The PDK used here is ASAP7 with modified .lib files: the timing, capacitance and power values were changed, while the .lef, .gds and wire RC files are unchanged. All results below are for the modified .lib, and differ from what the original PDK gives.

<file path="src/rtl/mem_port_arbiter.sv">
// Two-port arbiter sharing one memory between a CPU and a DMA loader.
// Round-robin on ties, one-cycle grants, and write protection for the DMA below PROT_TOP.
module mem_port_arbiter #(
  parameter int          ADDR_W   = 32,
  parameter int          DATA_W   = 32,
  parameter logic [31:0] PROT_TOP = 32'h0000_0400
) (
  input  logic              clk,
  input  logic              reset,
  input  logic              cpu_req,
  input  logic              cpu_we,
  input  logic [ADDR_W-1:0] cpu_addr,
  input  logic [DATA_W-1:0] cpu_wdata,
  output logic              cpu_ack,
  output logic [DATA_W-1:0] cpu_rdata,
  input  logic              dma_req,
  input  logic              dma_we,
  input  logic [ADDR_W-1:0] dma_addr,
  input  logic [DATA_W-1:0] dma_wdata,
  output logic              dma_ack,
  output logic              dma_err,
  output logic [DATA_W-1:0] dma_rdata,
  output logic [ADDR_W-1:0] mem_addr,
  output logic [DATA_W-1:0] mem_wdata,
  output logic              mem_read,
  output logic              mem_write,
  input  logic [DATA_W-1:0] mem_rdata,
  output logic              cpu_stall
);

  typedef enum logic [1:0] {IDLE, GNT_CPU, GNT_DMA} state_t;

  state_t state, state_next;
  logic   last_dma;
  logic   dma_protected;

  // Widen both sides so the compare stays unsigned whatever ADDR_W is.
  assign dma_protected = dma_we && (64'(dma_addr) < 64'(PROT_TOP));

  // NOTE: sequential state uses non-blocking assignments so every register
  // samples pre-edge values, independent of process ordering.
  always_ff @(posedge clk or negedge reset) begin
    if (!reset) state <= IDLE;
    else        state <= state_next;
  end

  // NOTE: every combinational output gets a default first, so no path
  // through the case can leave a value held and infer a latch.
  always_comb begin
    state_next = IDLE;
    case (state)
      IDLE: begin
        if (cpu_req && dma_req) state_next = last_dma ? GNT_CPU : GNT_DMA;
        else if (cpu_req)       state_next = GNT_CPU;
        else if (dma_req)       state_next = GNT_DMA;
        else                    state_next = IDLE;
      end
      default: state_next = IDLE;
    endcase
  end

  always_comb begin
    mem_addr  = '0;
    mem_wdata = '0;
    mem_read  = 1'b0;
    mem_write = 1'b0;
    cpu_ack   = 1'b0;
    dma_ack   = 1'b0;
    dma_err   = 1'b0;
    case (state)
      GNT_CPU: begin
        mem_addr  = cpu_addr;
        mem_wdata = cpu_wdata;
        mem_read  = !cpu_we;
        mem_write = cpu_we;
        cpu_ack   = 1'b1;
      end
      GNT_DMA: begin
        mem_addr  = dma_addr;
        mem_wdata = dma_wdata;
        mem_read  = !dma_we;
        mem_write = dma_we && !dma_protected;
        dma_err   = dma_protected;
        dma_ack   = !dma_protected;
      end
      default: ;
    endcase
  end

  assign cpu_stall = cpu_req && !cpu_ack;

  // A rejected DMA write still counts as a DMA grant for fairness.
  always_ff @(posedge clk or negedge reset) begin
    if (!reset) begin
      last_dma  <= 1'b1;
      cpu_rdata <= '0;
      dma_rdata <= '0;
    end else begin
      if (state == GNT_CPU) begin
        last_dma <= 1'b0;
        if (!cpu_we) cpu_rdata <= mem_rdata;
      end
      if (state == GNT_DMA) begin
        last_dma <= 1'b1;
        if (!dma_we) dma_rdata <= mem_rdata;
      end
    end
  end

endmodule

</file>
<file path="config.mk">
export PLATFORM = asap7
export DESIGN_NAME = mem_port_arbiter
export DESIGN_NICKNAME = d
export VERILOG_FILES = /design/src/rtl/mem_port_arbiter.sv
export SDC_FILE = /design/constraint.sdc
export NUM_CORES = 1
export LEC_CHECK = 0
export BC_NLDM_LIB_FILES = /design/modified/asap7sc7p5t_AO_RVT_FF_nldm_211120.lib /design/modified/asap7sc7p5t_INVBUF_RVT_FF_nldm_220122.lib /design/modified/asap7sc7p5t_OA_RVT_FF_nldm_211120.lib /design/modified/asap7sc7p5t_SIMPLE_RVT_FF_nldm_211120.lib /design/modified/asap7sc7p5t_SEQ_RVT_FF_nldm_220123.lib
export BUFFER_PORTS_ARGS = -buffer_cell BUFx2_ASAP7_75t_R
export CORE_MARGIN = 1
export CORE_UTILIZATION = 39
export CORNER = BC
export DETAILED_ROUTE_END_ITERATION = 10
export GPL_TIMING_DRIVEN = 0
export MAX_ROUTING_LAYER = M5
export PLACE_DENSITY_LB_ADDON = 0.15
export SYNTH_ARGS = -nofsm -noshare
export SYNTH_HDL_FRONTEND = slang
export SYNTH_SLANG_ARGS = --single-unit
</file>
<file path="constraint.sdc">
# times in ps, capacitances in fF
create_clock -name clk -period 200 [get_ports clk]
set_clock_uncertainty 5 [all_clocks]
set_input_delay 0 -clock clk [delete_from_list [all_inputs] [get_ports clk]]
set_output_delay 0 -clock clk [all_outputs]
set_load 5 [all_outputs]
</file>
<file path="asap7_excerpts/config.mk">
# Excerpt of asap7/config.mk
# A value set with ?= is a default, which the design's own settings replace.
export DONT_USE_CELLS          = *x1p*_ASAP7* *xp*_ASAP7*
export DONT_USE_CELLS          += SDF* ICG*
export PLACE_DENSITY ?= 0.60
export MIN_ROUTING_LAYER       ?= M2
export MIN_CLK_ROUTING_LAYER   ?= M4
export MAX_ROUTING_LAYER       ?= M7
</file>
<file path="asap7_excerpts/tech.lef">
# Excerpt of asap7/lef/asap7_tech_1x_201209.lef
LAYER M2
  TYPE ROUTING ;
  DIRECTION HORIZONTAL ;
  WIDTH 0.018 ;
  PITCH 0.045 0.036 ;
END M2
LAYER M3
  TYPE ROUTING ;
  DIRECTION VERTICAL ;
  PITCH 0.036 ;
  WIDTH 0.018 ;
END M3
LAYER M4
  TYPE ROUTING ;
  DIRECTION HORIZONTAL ;
  PITCH 0.048 ;
  WIDTH 0.024 ;
END M4
LAYER M5
  TYPE ROUTING ;
  DIRECTION VERTICAL ;
  PITCH 0.048 ;
  WIDTH 0.024 ;
END M5
LAYER M6
  TYPE ROUTING ;
  DIRECTION HORIZONTAL ;
  PITCH 0.064 ;
  WIDTH 0.032 ;
END M6
LAYER M7
  TYPE ROUTING ;
  DIRECTION VERTICAL ;
  PITCH 0.064 ;
  WIDTH 0.032 ;
  TYPE ROUTING ;
  DIRECTION VERTICAL ;
END M7
# Excerpt of asap7/lef/asap7sc7p5t_28_R_1x_220121a.lef
SITE asap7sc7p5t
  CLASS CORE ;
  SIZE 0.054 BY 0.270 ;
END asap7sc7p5t
</file>
<file path="asap7_excerpts/setRC.tcl">
# Excerpt of asap7/setRC.tcl
# kohm/um and fF/um, for estimates until the routed wires are extracted.
set_layer_rc -layer M2 -resistance 4.62311E-02 -capacitance 1.84542E-01
set_layer_rc -layer M3 -resistance 3.63251E-02 -capacitance 1.53955E-01
set_layer_rc -layer M4 -resistance 2.03083E-02 -capacitance 1.89434E-01
set_layer_rc -layer M5 -resistance 1.93005E-02 -capacitance 1.71593E-01
set_layer_rc -layer M6 -resistance 1.18619E-02 -capacitance 1.76146E-01
set_layer_rc -layer M7 -resistance 1.25311E-02 -capacitance 1.47030E-01
set_wire_rc -signal -resistance 3.23151E-02 -capacitance 1.73323E-01
set_wire_rc -clock -resistance 5.13971E-02 -capacitance 1.44549E-01
</file>
<file path="asap7_excerpts/modified/cells.lib">
/* Modified .lib (not the original ASAP7 values) */
/* Excerpt of the modified library that the flow read. It holds, for a selection of cell families,
   the type with the most instances after synthesis of run 1. Some cells of the worst setup path
   after synthesis of run 1 are included. Delay tables are given for some arcs of that path, cut to
   the rows and columns near its slews and loads. Where several tables fit an arc's edges, the
   slowest sets its delay; tables that set no delay on this path are left out. The other tables are
   samples, cut to their first index points. All files have the units and conditions of the first.
   Everything else is left out. */
/* /design/modified/asap7sc7p5t_AO_RVT_FF_nldm_211120.lib (modified) */
library (asap7sc7p5t_AO_RVT_FF_nldm_211120) {
  delay_model : table_lookup;
  capacitive_load_unit (1,ff);
  leakage_power_unit : "1pW";
  time_unit : "1ps";
  voltage_unit : "1V";
  nom_voltage : 0.77;
  lu_table_template (delay_template_7x7_x1) {
    variable_1 : input_net_transition;
    variable_2 : total_output_net_capacitance;
  }
  power_lut_template (power_template_7x7_x1) {
    variable_1 : input_transition_time;
    variable_2 : total_output_net_capacitance;
  }
  cell (AO22x1_ASAP7_75t_R) {
    area : 0.13122;
    leakage_power () {
      value : 50.3143;
    }
    pin (Y) {
      direction : output;
      function : "(A1 * A2) + (B1 * B2)";
      timing () {
        related_pin : "A1";
        timing_sense : positive_unate;
        timing_type : combinational;
        cell_rise (delay_template_7x7_x1) {
          index_1 ("5, 10");
          index_2 ("0.72, 1.44, 2.88");
          values ( \
            "13.5781, 15.7494, 19.4959", \
            "14.4194, 16.5879, 20.3344" \
          );
        }
      }
      internal_power () {
        related_pin : "B2";
        when : "(!A1 * !A2 * B1)";
        rise_power (power_template_7x7_x1) {
          index_1 ("5, 10, 20");
          index_2 ("0.72, 1.44, 2.88");
          values ( \
            "0.147935, 0.153984, 0.160547", \
            "0.142916, 0.148612, 0.155254", \
            "0.138469, 0.142278, 0.14768" \
          );
        }
      }
    }
    pin (A1) {
      direction : input;
      capacitance : 0.448331;
    }
    pin (A2) {
      direction : input;
      capacitance : 0.48718;
    }
    pin (B1) {
      direction : input;
      capacitance : 0.474645;
    }
    pin (B2) {
      direction : input;
      capacitance : 0.503419;
    }
  }
}
/* /design/modified/asap7sc7p5t_INVBUF_RVT_FF_nldm_220122.lib (modified) */
library (asap7sc7p5t_INVBUF_RVT_FF_nldm_211120) {
  lu_table_template (delay_template_7x7_x1) {
    variable_1 : input_net_transition;
    variable_2 : total_output_net_capacitance;
  }
  cell (BUFx2_ASAP7_75t_R) {
    area : 0.0729;
    leakage_power () {
      value : 56.5361;
    }
    pin (Y) {
      direction : output;
      function : "A";
      timing () {
        related_pin : "A";
        timing_sense : positive_unate;
        timing_type : combinational;
        cell_fall (delay_template_7x7_x1) {
          index_1 ("10, 20, 40");
          index_2 ("2.88, 5.76, 11.52, 23.04");
          values ( \
            "15.0032, 18.2972, 24.3349, 36.057", \
            "17.7301, 21.0264, 27.0274, 38.743", \
            "21.9791, 25.3878, 31.4676, 43.1982" \
          );
        }
      }
    }
    pin (A) {
      direction : input;
      capacitance : 0.496256;
    }
  }
  cell (INVx1_ASAP7_75t_R) {
    area : 0.04374;
    leakage_power () {
      value : 18.9174;
    }
    pin (Y) {
      direction : output;
      function : "!A";
      timing () {
        related_pin : "A";
        timing_sense : negative_unate;
        timing_type : combinational;
        cell_fall (delay_template_7x7_x1) {
          index_1 ("10, 20, 40, 80");
          index_2 ("1.44, 2.88, 5.76");
          values ( \
            "8.88912, 12.7341, 20.1316", \
            "11.3794, 16.082, 23.7991", \
            "14.5787, 20.9376, 30.5199", \
            "18.508, 26.9035, 39.9021" \
          );
        }
      }
    }
    pin (A) {
      direction : input;
      capacitance : 0.765762;
    }
  }
}
/* /design/modified/asap7sc7p5t_OA_RVT_FF_nldm_211120.lib (modified) */
library (asap7sc7p5t_OA_RVT_FF_nldm_211120) {
  lu_table_template (delay_template_7x7_x1) {
    variable_1 : input_net_transition;
    variable_2 : total_output_net_capacitance;
  }
  power_lut_template (power_template_7x7_x1) {
    variable_1 : input_transition_time;
    variable_2 : total_output_net_capacitance;
  }
  cell (OA21x2_ASAP7_75t_R) {
    area : 0.10206;
    leakage_power () {
      value : 84.059;
    }
    pin (Y) {
      direction : output;
      function : "(A1 * B) + (A2 * B)";
      timing () {
        related_pin : "B";
        timing_sense : positive_unate;
        timing_type : combinational;
        when : "(A1 * !A2)";
        cell_rise (delay_template_7x7_x1) {
          index_1 ("10, 20, 40");
          index_2 ("1.44, 2.88, 5.76");
          values ( \
            "14.7393, 16.9317, 20.6976", \
            "16.2812, 18.4705, 22.2394", \
            "18.6732, 20.9196, 24.7447" \
          );
        }
      }
      internal_power () {
        related_pin : "B";
        when : "(!A1 * A2)";
        rise_power (power_template_7x7_x1) {
          index_1 ("5, 10, 20");
          index_2 ("1.44, 2.88");
          values ( \
            "0.214467, 0.224392", \
            "0.208639, 0.217906", \
            "0.203942, 0.210572" \
          );
        }
      }
    }
    pin (A1) {
      direction : input;
      capacitance : 0.735845;
    }
    pin (A2) {
      direction : input;
      capacitance : 0.771703;
    }
    pin (B) {
      direction : input;
      capacitance : 0.757222;
    }
  }
}
/* /design/modified/asap7sc7p5t_SIMPLE_RVT_FF_nldm_211120.lib (modified) */
library (asap7sc7p5t_SIMPLE_RVT_FF_nldm_250407) {
  lu_table_template (delay_template_7x7) {
    variable_1 : input_net_transition;
    variable_2 : total_output_net_capacitance;
  }
  cell (AND3x1_ASAP7_75t_R) {
    area : 0.08748;
    cell_leakage_power : 41.2687;
    leakage_power () {
      value : 41.2687;
    }
    pin (Y) {
      direction : output;
      function : "(A * B * C)";
      timing () {
        related_pin : "A";
        timing_sense : positive_unate;
        timing_type : combinational;
        cell_rise (delay_template_7x7) {
          index_1 ("5, 10, 20");
          index_2 ("0.72, 1.44, 2.88");
          values ( \
            "14.431, 16.7764, 20.7813", \
            "15.5814, 17.9138, 21.9125", \
            "17.8619, 20.2065, 24.2178" \
          );
        }
      }
    }
    pin (A) {
      direction : input;
      capacitance : 0.561857;
    }
    pin (B) {
      direction : input;
      capacitance : 0.526704;
    }
    pin (C) {
      direction : input;
      capacitance : 0.555059;
    }
  }
  cell (MAJx2_ASAP7_75t_R) {
    area : 0.13122;
    cell_leakage_power : 86.049;
    leakage_power () {
      value : 86.049;
    }
    pin (Y) {
      direction : output;
      function : "(A * B) + (A * C) + (B * C)";
      timing () {
        related_pin : "A";
        timing_sense : positive_unate;
        timing_type : combinational;
        cell_rise (delay_template_7x7) {
          index_1 ("5, 10, 20");
          index_2 ("1.44, 2.88");
          values ( \
            "12.7268, 14.6958", \
            "13.8329, 15.7989", \
            "16.021, 17.9811" \
          );
        }
      }
    }
    pin (A) {
      direction : input;
      capacitance : 0.732699;
    }
    pin (B) {
      direction : input;
      capacitance : 1.38828;
    }
    pin (C) {
      direction : input;
      capacitance : 1.19554;
    }
  }
  cell (NAND2x1_ASAP7_75t_R) {
    area : 0.08748;
    cell_leakage_power : 58.4182;
    leakage_power () {
      value : 58.4182;
    }
    pin (Y) {
      direction : output;
      function : "(!A) + (!B)";
      timing () {
        related_pin : "B";
        timing_sense : negative_unate;
        timing_type : combinational;
        cell_rise (delay_template_7x7) {
          index_1 ("20, 40");
          index_2 ("0.72, 1.44");
          values ( \
            "12.4573, 15.9216", \
            "16.5288, 21.0676" \
          );
        }
      }
    }
    pin (A) {
      direction : input;
      capacitance : 1.35951;
    }
    pin (B) {
      direction : input;
      capacitance : 1.36149;
    }
  }
  cell (NOR2x1_ASAP7_75t_R) {
    area : 0.08748;
    cell_leakage_power : 38.992;
    leakage_power () {
      value : 38.992;
    }
    pin (Y) {
      direction : output;
      function : "(!A * !B)";
      timing () {
        related_pin : "A";
        timing_sense : negative_unate;
        timing_type : combinational;
        cell_rise (delay_template_7x7) {
          index_1 ("5, 10, 20");
          index_2 ("0.72, 1.44");
          values ( \
            "8.3746, 10.7062", \
            "9.87886, 12.2849", \
            "11.8168, 14.6855" \
          );
        }
      }
    }
    pin (A) {
      direction : input;
      capacitance : 1.15481;
    }
    pin (B) {
      direction : input;
      capacitance : 1.17044;
    }
  }
  cell (OR3x1_ASAP7_75t_R) {
    area : 0.08748;
    pin (Y) {
      direction : output;
      function : "(A) + (B) + (C)";
      timing () {
        related_pin : "A";
        timing_sense : positive_unate;
        timing_type : combinational;
        cell_fall (delay_template_7x7) {
          index_1 ("20, 40");
          index_2 ("0.72, 1.44");
          values ( \
            "25.6116, 28.5728", \
            "30.7785, 33.8401" \
          );
        }
      }
    }
    pin (A) {
      direction : input;
      capacitance : 0.77136;
    }
    pin (B) {
      direction : input;
      capacitance : 0.723561;
    }
    pin (C) {
      direction : input;
      capacitance : 0.762596;
    }
  }
  cell (OR4x1_ASAP7_75t_R) {
    area : 0.10206;
    cell_leakage_power : 40.9741;
    leakage_power () {
      value : 40.9741;
    }
    pin (Y) {
      direction : output;
      function : "(A) + (B) + (C) + (D)";
    }
    pin (A) {
      direction : input;
      capacitance : 0.775177;
    }
    pin (B) {
      direction : input;
      capacitance : 0.724101;
    }
    pin (C) {
      direction : input;
      capacitance : 0.722554;
    }
    pin (D) {
      direction : input;
      capacitance : 0.743923;
    }
  }
  cell (TIEHIx1_ASAP7_75t_R) {
    area : 0.04374;
    cell_leakage_power : 0.700525;
    leakage_power () {
      value : 0.700525;
    }
    pin (H) {
      direction : output;
      function : "1";
    }
  }
}
/* /design/modified/asap7sc7p5t_SEQ_RVT_FF_nldm_220123.lib (modified) */
library (asap7sc7p5t_SEQ_RVT_FF_nldm_220123) {
  lu_table_template (delay_template_7x7) {
    variable_1 : input_net_transition;
    variable_2 : total_output_net_capacitance;
  }
  power_lut_template (passive_power_template_7x1) {
    variable_1 : input_transition_time;
  }
  cell (DFFASRHQNx1_ASAP7_75t_R) {
    area : 0.37908;
    leakage_power () {
      value : 141.097;
    }
    pin (QN) {
      direction : output;
      function : "IQN";
      timing () {
        related_pin : "CLK";
        timing_sense : non_unate;
        timing_type : rising_edge;
        cell_rise (delay_template_7x7) {
          index_1 ("5, 10");
          index_2 ("2.88, 5.76, 11.52");
          values ( \
            "56.9556, 68.8596, 89.1091", \
            "58.8351, 70.7366, 91.0316" \
          );
        }
      }
    }
    pin (CLK) {
      direction : input;
      capacitance : 0.437742;
      internal_power () {
        when : "(!D * !RESETN * !SETN * !QN)";
        rise_power (passive_power_template_7x1) {
          index_1 ("5, 10, 20");
          values ( \
            "0.257565, 0.253838, 0.250228" \
          );
        }
      }
    }
    pin (D) {
      direction : input;
      capacitance : 0.542383;
    }
    pin (RESETN) {
      direction : input;
      capacitance : 0.698531;
    }
    pin (SETN) {
      direction : input;
      capacitance : 1.01308;
    }
    ff (IQN,IQNN) {
      clear : "!SETN";
      clocked_on : "CLK";
      next_state : "!D";
      preset : "!RESETN";
    }
  }
}
</file>
# results with the modified .lib
=== Use of the excerpt's cells after synthesis of run 1 ===
{| class="wikitable"
|+ Instances and area
! library cell !! number !! total area (um^2)
|-
| INVx1 || 69 || 3.018
|-
| DFFASRHQNx1 || 67 || 25.398
|-
| AO22x1 || 64 || 8.398
|-
| NAND2x1 || 37 || 3.237
|-
| OA21x2 || 35 || 3.572
|-
| AND3x1 || 30 || 2.624
|-
| BUFx2 || 30 || 2.187
|-
| OR4x1 || 4 || 0.408
|-
| OR3x1 || 3 || 0.262
|-
| MAJx2 || 1 || 0.131
|-
| NOR2x1 || 1 || 0.087
|-
| TIEHIx1 || 1 || 0.044
|-
| other types (6) || 40 || 3.616
|-
| total || 382 || 52.984
|}

=== Cell delays on the worst setup path before layout of run 1 ===
No wires, ideal clock.

* Kind: flip-flop to flip-flop
* Clock arrival at the launching flip-flop: 0.0 ps

{| class="wikitable"
|+ Arcs
! library cell !! timing arc !! transitions !! slew at the input (ps) !! load (fF) !! cell delay (ps)
|-
| DFFASRHQNx1 || CLK->QN || rise->rise || 0.0 || 3.15 || 56.2
|-
| INVx1 || A->Y || rise->fall || 35.7 || 2.71 || 19.2
|-
| OR3x1 || A->Y || fall->fall || 23.8 || 0.99 || 27.7
|-
| BUFx2 || A->Y || fall->fall || 11.7 || 9.49 || 22.7
|-
| BUFx3 || A->Y || fall->fall || 22.9 || 13.61 || 24.7
|-
| NAND2x1 || B->Y || fall->rise || 22.2 || 0.76 || 13.1
|-
| OA21x2 || B->Y || rise->rise || 18.1 || 0.54 || 14.6
|}

* Arrival: 178.2 ps
* Required time: 177.1 ps
* Path slack: -1.1 ps

# results with the modified .lib
==> results_dict.tcl, run 1 <==
set metrics [dict create \
    syn-instance-count 382 \
    fin_setup_tns_ps 0 \
    min_period_ps 196 \
    drc 0 \
    portBuffers 299 \
    p_leak_nw 35.1 \
    die_y_um 13.7 \
    tritoncts "built" \
    final_core_util_pct 73.3 \
    num_rows 42 \
    cp-start-kind "flip-flop" \
    slowest_stage "DFFASRHQNx1" \
    hold_path.class "in -> reg" \
    maxCapViolCount 0 \
    rsz0062_at_grt "true" \
    grtUsageTotal_pct 17.0 \
    totalWireLength_um 2040 \
    drive_above_1_share_pct 59.9 \
    ys_seq_area_share_pct 47.9 \
    root_buffer "BUFx4" \
    cp.arrival_ps 191 \
    overflow 0 \
    grt_pass1_wl_um 2980 \
    powerDensity_nw_per_um2 32700 \
    viasPerCell 6.02 \
    reg2regPathDepth 7 \
    path_class "reg -> out" \
    m2_length_um 609 \
    synth_cell_types 18 \
    synth-seq-cells 67 \
    io_pins 300 \
    clk_pin_slew_ps 15 \
    clock_latency_ps 39 \
    cp_data_required_time_ps 195 \
    r2r-start "state[1]" \
    run_status "finished clean" \
    vias 6085 \
    wire_per_inst_um 2.02 \
    maxSlewViolCount 0 \
    core_area_um2 132 \
    r2r_end "cpu_rdata[20]" \
    first_pass_iters 4 \
    start_util_pct 40.2 \
    fin_nets 1088 \
    max_slew_margin_pct 30.2 \
    ir_worst_vdd_v 0.0114 \
    crit_fanout 7 \
    numCtsBuffers 9 \
    min_from "mem_rdata[11]" \
    place_congestion 0.686 \
    crit_top_cell "BUFx6f" \
    die_w_um 13.7 \
    hold_end "cpu_rdata[11]" \
    ys_warn_count 1 \
    cts.sinks 67 \
    syn_avg_cell_area_um2 0.139 \
    grt_max_degree 67 \
    postRouteAntennaNets 0 \
    finalHoldViolations 0 \
    synth_area_um2 53.0 \
    m4_length_um 262 \
    clk_path_buf_depth 2 \
    grt_pass1_vias 6125 \
    m3WireLength_um 1030 \
    critPathMaxStageDelay_ps 59 \
    crit_path_cell_trace "INVx2 > OR3x1 > BUFx6f > BUFx12f > NAND2x2 > BUFx6f" \
    diodes 0 \
    htree_levels 3 \
    dieArea_um2 186 \
    fmax_mhz 5100 \
    finalCritPeriodShare_pct 98.1 \
    hold_path_depth 6 \
    drt_iter0_drc 47 \
    post-dp-hpwl_um 1510 \
    tightest_slew_ps 223 \
    rrSetupSlack_ps 5 \
    crit_path_end_kind "primary output" \
    setup_violations 0 \
    area_growth_pct 82.1 \
]
[cell families (layout without fill, tap and decap cells)]
logic type                 count (synthesis)  in the layout  synth area share, %
adders and majority gates                  1              1                0.248
and+or+nand+nor                           82             82                 13.8
DFF                                       67             67                 47.9
other                                      1             67               0.0826
buffers and inverters                    101            580                 10.2
AOI/OAI and AO/OA                        130            130                 27.8
[layer usage]
| layer | part of all wire [%] | vias up | GRT usage [%] |
|---|---|---|---|
| M1 | - | 2308 | - |
| M2 | 30 | 3085 | 24.0 |
| M3 | 50 | 522 | 27.7 |
| M4 | 13 | 170 | 6.36 |
| M5 | 7.0 | 0 | 5.83 |
| M6 | 0 | 0 | - |
| M7 | 0 | - | - |
[synthesized netlist by cell type]
cell	instances	area share, %
TIEHIx1	1	0.083
NAND2x1	37	6.1
AND3x1	30	5.0
AO21x1	30	5.0
OR4x1	4	0.77
AND4x1	2	0.39
AO32x1	1	0.22
OR5x1	2	0.44
OR3x1	3	0.50
BUFx2	30	4.1
NOR2x1	1	0.17
DFFASRHQNx1	67	48
OA21x2	35	6.7
AND2x2	3	0.50
INVx1	69	5.7
BUFx3	2	0.33
AO22x1	64	16
MAJx2	1	0.25
[per-stage QoR]
step	setup WS, ps	hold WS [ps]	area, um^2	cells	total power [W]
finish	3.79	3.49	96.5	1011	0.00315
floorplan	-0.473	-36.7	55.9	448	0.00219
global route	-2.19	2.44	96.5	1011	0.00325
detailed placement	-19.6	4.26	80.1	831	0.00269
CTS	-4.20	1.24	94.2	1000	0.00309
global placement	-13.8	4.33	80.1	831	0.00267
[registers in the layout, indices dropped and copies added, names as in the netlist]
| register | cells |
|---|---|
| state | 2 |
| dma_rdata | 32 |
| cpu_rdata | 32 |
| last_dma | 1 |
[repair_timing]
| action | in CTS | in global routing |
|---|---|---|
| gates resized for setup | 57 | 43 |
| endpoints found under the hold margin | 132 | 0 |
| setup buffers | 6 | 9 |
| hold buffers | 147 | 0 |
| endpoints found under the setup margin | 100 | 83 |
| gates cloned | 0 | 2 |
| pin swaps | 2 | 2 |
[power breakdown]
group | internal (W) | switching [W]
registers | 0.000674 | 0.000166
logic | 0.000790 | 0.00122
clock network | 0.000124 | 0.000176
[placed cells by master, fill, tap and decap left out, drive strengths merged]
cell type  Yosys  routed
OR4            4       4
AO21          30      30
DFFASRHQN     67      67
BUF           32     506
OR3            3       3
AND3          30      30
OA21          35      35
AO32           1       1
NOR2           1       1
MAJ            1       1
INV           69      74
TIEHI          1      67
OR5            2       2
AO22          64      64
AND4           2       2
AND2           3       3
NAND2         37      37
[final cells by class]
type / count / area [um^2]
multi-input cells: 213 / 22.5
tie cells: 67 / 2.93
fillers: 673 / 35.2
clock buffers: 11 / 1.39
flip-flops and latches: 67 / 25.4
clock inverters: 5 / 0.335
inverters: 69 / 3.03
well taps: 84 / 2.45
plain buffers: 32 / 3.46
repair buffers: 463 / 35.0
[worst max-delay path, delay by kind of cell (launching register included)]
kind | cells | cell delay [ps]
flops | 1 | 59
buf+inv | 4 | 50
simple gates | 2 | 40
[worst max-delay path by stage]
stage                                to  slack, ps  cells past startpoint  startpoint
after floorplan           cpu_rdata[24]       -0.5                      6    state[1]
after global placement    cpu_rdata[25]        -14                      6    state[1]
after detailed placement  cpu_rdata[25]        -20                      6    state[1]
after CTS                      mem_read         -4                      6    state[1]
after global routing           mem_read         -2                      6    state[1]
final                          mem_read          4                      6    state[1]
Power figures use the tool's default switching activity.
==> run 2: changes to the inputs <==
--- a/config.mk
+++ b/config.mk
@@ -8,7 +8,7 @@
 export BC_NLDM_LIB_FILES = /design/modified/asap7sc7p5t_AO_RVT_FF_nldm_211120.lib /design/modified/asap7sc7p5t_INVBUF_RVT_FF_nldm_220122.lib /design/modified/asap7sc7p5t_OA_RVT_FF_nldm_211120.lib /design/modified/asap7sc7p5t_SIMPLE_RVT_FF_nldm_211120.lib /design/modified/asap7sc7p5t_SEQ_RVT_FF_nldm_220123.lib
 export BUFFER_PORTS_ARGS = -buffer_cell BUFx2_ASAP7_75t_R
 export CORE_MARGIN = 1
-export CORE_UTILIZATION = 39
+export CORE_UTILIZATION = 28
 export CORNER = BC
 export DETAILED_ROUTE_END_ITERATION = 10
 export GPL_TIMING_DRIVEN = 0
# results with the modified .lib
==> run 2 against run 1 <==
Register-to-register slack worse by 3 ps. Sequential power about the same. Sequential share of layout area fell by 0.14 points. Critical path depth unchanged. Combinational power about the same. First-iteration DRC count is 130% higher. Core utilization decreased by 21 points. Non-clock buffer count shrank 5. Clock power barely moved. Routed wire length decreased by 1.2%. Global-route usage fell by 4.3 points. Fmax down 1.8%. Critical path type unchanged.
==> results_dict.tcl, run 2 (synthesis gave the netlist of run 1 again) <==
set metrics [dict create \
    finalHoldViolations 0 \
    clock_latency_ps 39 \
    totalWireLength_um 2020 \
    tritoncts "built" \
    fin_nets 1083 \
    clock_power_share_pct 9.5 \
    cp-start-kind "flip-flop" \
    fmax_mhz 5000 \
    max_slew_margin_pct 60.1 \
    path_class "reg -> out" \
    hold_path.class "in -> reg" \
    layout_common_cells "421 x BUFx2, 68 x INVx1, 67 x DFFASRHQNx1, 67 x TIEHIx1, 64 x AO22x1" \
    postRouteAntennaNets 0 \
    grtUsageTotal_pct 12.7 \
    crit_fanout 3 \
    cp-startpoint "state[1]" \
    crit_end "mem_read" \
    reg2regPathDepth 7 \
    rsz0062_at_grt "true" \
    run_status "finished clean" \
    grt_pass1_vias 6114 \
    cp_data_required_time_ps 195 \
    fin_setup_tns_ps 0 \
    grt_max_degree 45 \
    fillCellCount 993 \
    rrSetupSlack_ps 2 \
    clk_path_buf_depth 2 \
    num_rows 50 \
    io_pins 300 \
    area_growth_pct 83.0 \
    cts.sinks 67 \
    drive_above_1_share_pct 60.1 \
    wire_per_inst_um 1.98 \
    first_pass_iters 3 \
    p_int_w 0.00158 \
    root_buffer "BUFx4" \
    cp.arrival_ps 195 \
    overflow 0 \
    swShare_pct 49.6 \
    place_congestion 0.683 \
    grt_pass1_wl_um 3060 \
    reg_top3 "cpu_rdata x32, dma_rdata x32, state x2" \
    maxSlewViolCount 0 \
    crit_path_end_kind "primary output" \
    drc 0 \
    netSwitchingPower_w 0.00156 \
    maxCapViolCount 0 \
    diodes 0 \
    pre_cts_ws_ps -18.3 \
    setup_violations 0 \
    drt_iter0_drc 110 \
    min_period_ps 200 \
    portBuffers 299 \
    ir_worst_vdd_v 0.00615 \
    fin_ws_ps 0.127 \
    numCtsBuffers 9 \
    vias 5866 \
    tightest_slew_ps 128 \
    dieArea_um2 248 \
    viasPerCell 5.74 \
    finalCritPeriodShare_pct 99.9 \
    final_core_util_pct 52.4 \
    die_w_um 15.8 \
    r2r_end "cpu_rdata[15]" \
    post-dp-hpwl_um 1530 \
    layout_commonest_cell "BUFx2" \
    core_area_um2 185 \
    r2r-start "state[1]" \
    powerDensity_nw_per_um2 32400 \
    clk_pin_slew_ps 15 \
    p_leak_nw 35.4 \
    start_util_pct 28.6 \
    htree_levels 3 \
    p_seq_share_pct 26.8 \
    combPwrFrac_pct 63.6 \
    die_y_um 15.8 \
]
-- run 2: cell types whose count changed in the layout (fill, tap and decap cells not counted), sizes merged --
| cell | before | now |
|---|---|---|
| BUF | 506 | 501 |
-- run 2: worst min path at each step --
| stage | from | endpoint | slack [ps] | cells past startpoint |
|---|---|---|---|---|
| after CTS | cpu_req | state[0] | 2 | 6 |
| after detailed placement | dma_req | state[1] | 5 | 2 |
| final | cpu_req | state[0] | 3 | 6 |
| after global placement | dma_req | state[1] | 5 | 2 |
| after global routing | mem_rdata[12] | cpu_rdata[12] | 2 | 6 |
| after floorplan | reset | last_dma | -37 | 0 |
-- run 2: final cells by class --
cell class                 count  area [um^2]  area share (%)
buffer                        31         3.40            3.50
clock buffer                  11         1.39            1.43
clock inverter                 5        0.335           0.346
inverter                      69         3.03            3.13
multi-input combinational    213         22.7            23.4
sequential                    67         25.4            26.2
tap                          100         2.92            3.01
tie                           67         2.93            3.02
timing repair buffer         459         34.9            36.0
-- run 2: per-layer routing --
metal / up-vias / GRT usage (%) / wire, um
M1: 2298 / - / -
M2: 2977 / 19.5 / 712
M3: 462 / 19.6 / 932
M4: 129 / 5.19 / 251
M5: 0 / 3.65 / 122
M6: 0 / - / 0
M7: - / - / 0
-- run 2: critical path, stage by stage, from the launching register on --
cell and delay (ps):
DFFASRHQNx1 54, INVx1 17, OR3x1 33, BUFx6f 15
BUFx12f 11, NAND2x2 10, BUFx6f 13
-- run 2: repair_timing --
action | in CTS | in global routing
setup buffers | 7 | 6
gates resized for setup | 62 | 36
endpoints found under the setup margin | 100 | 73
hold buffers | 145 | 0
cloned | 0 | 2
hold endpoints to repair | 132 | 0
pin swaps | 3 | 4
-- run 2: stage by stage --
step	instance area, um^2	power [W]	hold slack (ps)	instances
2_1_floorplan	55.9	0.00219	-36.7	448
3_3_place_gp	80.6	0.00268	4.57	847
3_5_place_dp	80.6	0.00268	4.86	847
4_1_cts	94.9	0.00310	1.59	1015
5_1_grt	97.0	0.00326	1.98	1022
6_report	97.0	0.00314	3.36	1022
-- run 2: power groups by stage --
stage	Combinational [W]	Clock, W	Sequential, W
finish	0.00200	0.000299	0.000842
global route	0.00208	0.000321	0.000857
CTS	0.00196	0.000307	0.000830
detailed placement	0.00184	0	0.000841
global placement	0.00184	0	0.000839
floorplan	0.00137	0	0.000825
